`config.mk`:
```
export PLATFORM = ihp-sg13g2
export DESIGN_NAME = led_mode_selector
export DESIGN_NICKNAME = d
export VERILOG_FILES = /design/src/rtl/led_mode_selector.sv
export SDC_FILE = /design/constraint.sdc
export NUM_CORES = 1
export LEC_CHECK = 0
export BUFFER_PORTS_ARGS = -buffer_cell sg13g2_buf_4
export CAP_MARGIN = 10
export CORE_MARGIN = 18
export CORE_UTILIZATION = 50
export CTS_BUF_LIST = sg13g2_buf_2 sg13g2_buf_4 sg13g2_buf_8
export CTS_CLUSTER_SIZE = 4
export DETAILED_ROUTE_END_ITERATION = 8
export PLACE_DENSITY = 0.79
export SLEW_MARGIN = 20
export SYNTH_ARGS = -nofsm -noshare
export SYNTH_HDL_FRONTEND = slang
export SYNTH_SLANG_ARGS = --single-unit
```
`constraint.sdc`:
```
create_clock -name i_clk -period 1.7 [get_ports i_clk]
set_input_delay 0 -clock i_clk [delete_from_list [all_inputs] [get_ports i_clk]]
set_output_delay 0 -clock i_clk [all_outputs]
set_load 0.01 [all_outputs]
```
`src/rtl/led_mode_selector.sv`:
```
// led_mode_selector: debounced push-button steps a 7-mode selector that picks
// how the five upstream blink toggles are shown on the LEDs (pass-through,
// one blink rate mirrored on all LEDs, or a one-hot chaser stepped by blink0).
module led_mode_selector #(
    parameter int unsigned DEBOUNCE_CLKS = 250000
) (
    input  logic       i_clk,
    input  logic       i_rst_n,
    input  logic [4:0] i_blink,
    input  logic       i_button,
    output logic [4:0] o_led,
    output logic [2:0] o_mode,
    output logic       o_press
);

    localparam int unsigned CW = $clog2(DEBOUNCE_CLKS);
    localparam logic [CW-1:0] CNT_MAX = CW'(DEBOUNCE_CLKS - 1);

    typedef enum logic [2:0] {
        MODE_0 = 3'd0,
        MODE_1 = 3'd1,
        MODE_2 = 3'd2,
        MODE_3 = 3'd3,
        MODE_4 = 3'd4,
        MODE_5 = 3'd5,
        MODE_6 = 3'd6
    } mode_t;

    logic [1:0]    sync_ff;
    logic          sync;
    logic          db;
    logic          db_q;
    logic [CW-1:0] cnt;
    logic          blink0_q;
    logic [4:0]    chaser;
    mode_t         state;
    mode_t         next_mode;
    logic          press_edge;
    logic          blink0_rise;

    assign sync        = sync_ff[1];
    assign press_edge  = db & ~db_q;
    assign blink0_rise = i_blink[0] & ~blink0_q;
    assign o_mode      = state;

    // Two-flop synchronizer for the asynchronous button.
    always_ff @(posedge i_clk or negedge i_rst_n) begin
        if (!i_rst_n) begin
            sync_ff <= '0;
        end else begin
            sync_ff <= {sync_ff[0], i_button};
        end
    end

    // Debounce: the state flips only after DEBOUNCE_CLKS consecutive differing samples.
    always_ff @(posedge i_clk or negedge i_rst_n) begin
        if (!i_rst_n) begin
            db   <= 1'b0;
            db_q <= 1'b0;
            cnt  <= '0;
        end else begin
            db_q <= db;
            if (sync == db) begin
                cnt <= '0;
            end else if (cnt == CNT_MAX) begin
                db  <= sync;
                cnt <= '0;
            end else begin
                cnt <= cnt + CW'(1);
            end
        end
    end

    // Successor of the current mode, wrapping 6 back to 0.
    always_comb begin
        next_mode = MODE_0;
        case (state)
            MODE_0:  next_mode = MODE_1;
            MODE_1:  next_mode = MODE_2;
            MODE_2:  next_mode = MODE_3;
            MODE_3:  next_mode = MODE_4;
            MODE_4:  next_mode = MODE_5;
            MODE_5:  next_mode = MODE_6;
            default: next_mode = MODE_0;
        endcase
    end

    // Mode FSM with the registered press pulse; both change on the same edge.
    always_ff @(posedge i_clk or negedge i_rst_n) begin
        if (!i_rst_n) begin
            state   <= MODE_0;
            o_press <= 1'b0;
        end else begin
            o_press <= press_edge;
            if (press_edge) begin
                state <= next_mode;
            end
        end
    end

    // Chaser: restart on entry to mode 6 (wins over a coincident blink0 rise),
    // otherwise rotate left on each blink0 rising edge while in mode 6.
    always_ff @(posedge i_clk or negedge i_rst_n) begin
        if (!i_rst_n) begin
            blink0_q <= 1'b0;
            chaser   <= 5'b00001;
        end else begin
            blink0_q <= i_blink[0];
            if (press_edge && next_mode == MODE_6) begin
                chaser <= 5'b00001;
            end else if (state == MODE_6 && blink0_rise) begin
                chaser <= {chaser[3:0], chaser[4]};
            end
        end
    end

    // Registered LED mapping from the current mode.
    always_ff @(posedge i_clk or negedge i_rst_n) begin
        if (!i_rst_n) begin
            o_led <= '0;
        end else begin
            case (state)
                MODE_0:  o_led <= i_blink;
                MODE_1:  o_led <= {5{i_blink[0]}};
                MODE_2:  o_led <= {5{i_blink[1]}};
                MODE_3:  o_led <= {5{i_blink[2]}};
                MODE_4:  o_led <= {5{i_blink[3]}};
                MODE_5:  o_led <= {5{i_blink[4]}};
                MODE_6:  o_led <= chaser;
                default: o_led <= '0;
            endcase
        end
    end

endmodule

```
==> results.json <==
{
  "dpl.hpwl_mm": 3.64,
  "holdWs_ns": 0.0429,
  "nets": 208,
  "via_per_inst": 6.74,
  "max_freq_ghz": 0.818,
  "avgSynthCellArea_um2": 18.6,
  "syn_area_um2": 3040,
  "path_class": "reg2reg",
  "setup-tns-final_ns": 0,
  "fp.coreArea_um2": 5880,
  "hold_viol_final": 0,
  "syn-instance-count": 164,
  "netlist_top_cells_area": "dfrbpq_1 (60%), o21ai_1 (5.4%), nor2_1 (3.8%), nand2_1 (3.1%), nand3_1 (3.0%)",
  "cts-root-buf": "buf_4",
  "period_share_pct": 71.9,
  "dieArea_um2": 13000,
  "rsz0062_at_grt": "no",
  "syn2layout_area_growth_pct": 16.1,
  "setup_ws_ns": 0.478,
  "cts_tree": "built",
  "routedWlPerCell_um": 24.0,
  "die_w_um": 114,
  "ys_seq_elements": 37,
  "synth_common_cells": "dfrbpq_1 (37), o21ai_1 (18), nor2_1 (16)",
  "skew_ns": 0.00270,
  "first_pass_iters": 4,
  "slew_headroom_pct": 83.0,
  "ys_seq_area_share_pct": 59.5,
  "diodes": 0,
  "cts_buffers": 9,
  "clock_latency_ns": 0.22,
  "num_rows": 20,
  "chipHeight_um": 114,
  "startpoint_type": "flop",
  "synth.distinct_cells": 23,
  "nWellTaps": 0,
  "synthDominantCellAreaShare_pct": 59.5,
  "io_pins": 17,
  "synth.most_common_cell": "dfrbpq_1",
  "drv_slew": 0,
  "grt_max_degree": 9,
  "maxCapViolCount": 0,
  "clk_path_buf_depth": 2,
  "fillers": 282,
  "vias": 1354,
  "crit_arrival_ns": 1.32,
  "critPathMaxFanout": 5,
  "grt_pass1_vias": 1302,
  "drt_iter0_drc": 105,
  "htree_num_levels": 3,
  "port_buffers": 16,
  "antenna_found_initial": 0,
  "overflow": 0,
  "power_leakage_nw": 169,
  "hold_class": "in2reg",
  "yosys_warnings": 1,
  "finalPower_mw": 1.64,
  "gp_congestion": 0.450,
  "crit_start": "cnt[8]",
  "start_util_pct": 51.8,
  "routed_wl_mm": 4.83,
  "ant_nets": 0,
  "setup_viol": 0,
  "tightestPinTransition_ns": 0.426,
  "critPathRequiredTime_ns": 1.79,
  "pre_cts_slack_ns": 0.494,
  "p_per_area_nw_per_um2": 463,
  "synth_top_cell_by_area": "dfrbpq_1",
  "reg2reg_from": "cnt[8]",
  "min_from": "i_blink[2]",
  "drive_above_1_share_pct": 13.4,
  "clkSinkCount": 37,
  "fin_crit_ns": 1.22,
  "drc": 0,
  "grt_pass1_wl_mm": 7.88,
  "cts_setup_buffers": 0,
  "worstSetupEndpointType": "flop",
  "path_clk_slew_ns": 0.04,
  "synth_nets": 172,
  "ys.flop_type": "dfrbpq_1",
  "outcome": "complete, no violations",
  "vdd_drop_max_mv": 3.24,
  "drv_fanout": 0,
  "grt_util_all_layers_pct": 5.67
}
## through the flow
step                      cells  util [%]  cell area [µm²]
final                       201      60.1             3530
after global routing        201      60.1             3530
after floorplan             164         -             3040
after CTS                   201      60.1             3530
after detailed placement    184      56.2             3310
after global placement      184      56.2             3310
## cells by family (layout without fill, tap and decap cells)
logic type             after synthesis  in the layout  share of synthesized area (%)
AO/OA/AOI/OAI                       33             33                           10.6
XOR/XNOR                            12             12                           5.72
buffers and inverters               14             51                           2.74
flip-flops                          37             37                           59.5
multiplexers                         3              3                           1.79
AND/OR/NAND/NOR                     65             65                           19.6
## layer usage
metal,GRT usage (%),routed length (µm),vias to the layer above
Metal1,-,-,676
Metal2,15.1,2430,621
Metal3,8.39,2110,57
Metal4,0,286,0
Metal5,0,0,-
## state kept, by name (all words and copies together), names as in the netlist
| signal | cells |
|---|---|
| db_q | 1 |
| cnt | 18 |
| sync_ff | 2 |
| chaser | 5 |
| db | 1 |
| o_press | 1 |
| blink0_q | 1 |
| o_mode | 3 |
| o_led | 5 |
## worst paths after layout
| kind | endpoint | slack (ns) | cells past startpoint |
|---|---|---|---|
| max | cnt[16] | 0.48 | 4 |
| min | o_led[2] | 0.04 | 3 |
| max reg2reg | cnt[16] | 0.48 | 4 |
| min reg2reg | sync_ff[1] | 0.20 | 0 |
| max in group asynchronous | o_led[4] | 0.91 | 4 |
| min in group asynchronous | cnt[4] | 0.33 | 2 |
## worst max-delay path, stage by stage (launching register included)
cell      delay (ns)
dfrbpq_1        0.24
nand4_1         0.29
or4_1           0.33
or3_1           0.16
a21oi_1         0.08
## power breakdown
group	switching, mW	total [mW]	internal (mW)
sequential	0.00656	1.19	1.18
combinational	0.0274	0.0558	0.0284
clock	0.190	0.389	0.199
## area by class of cell
type                    instances  area (µm²)  area share (%)
flip-flops and latches         37        1810            51.3
clock buffers                   9         131            3.70
clock inverters                 3        16.3           0.462
repair buffers                 29         372            10.5
inverters                      10        54.4            1.54
multi-input cells             113        1150            32.5
## cells in the final DEF (no fill, tap or decap)
| master | n |
|---|---|
| dlygate4sd3_1 | 5 |
| a21o_1 | 2 |
| nand4_1 | 4 |
| nor2b_1 | 5 |
| nor4_1 | 5 |
| nand3_1 | 10 |
| or4_1 | 2 |
| dfrbpq_1 | 37 |
| or3_1 | 3 |
| and4_1 | 2 |
| xor2_1 | 6 |
| nand2b_1 | 1 |
| buf_1 | 8 |
| xnor2_1 | 6 |
| a221oi_1 | 1 |
| buf_4 | 25 |
| nor2_1 | 16 |
| a21oi_1 | 6 |
| nand2_1 | 13 |
| or3_2 | 2 |
| o21ai_1 | 18 |
| mux2_1 | 3 |
| inv_1 | 13 |
| and2_1 | 2 |
| a22oi_1 | 6 |
## timing repair
item	in CTS	in global routing
hold buffers	5	0
hold endpoints to repair	5	0
gates resized for setup	0	0
endpoints found under the setup margin	0	0
(Power assumes the default switching activity.)
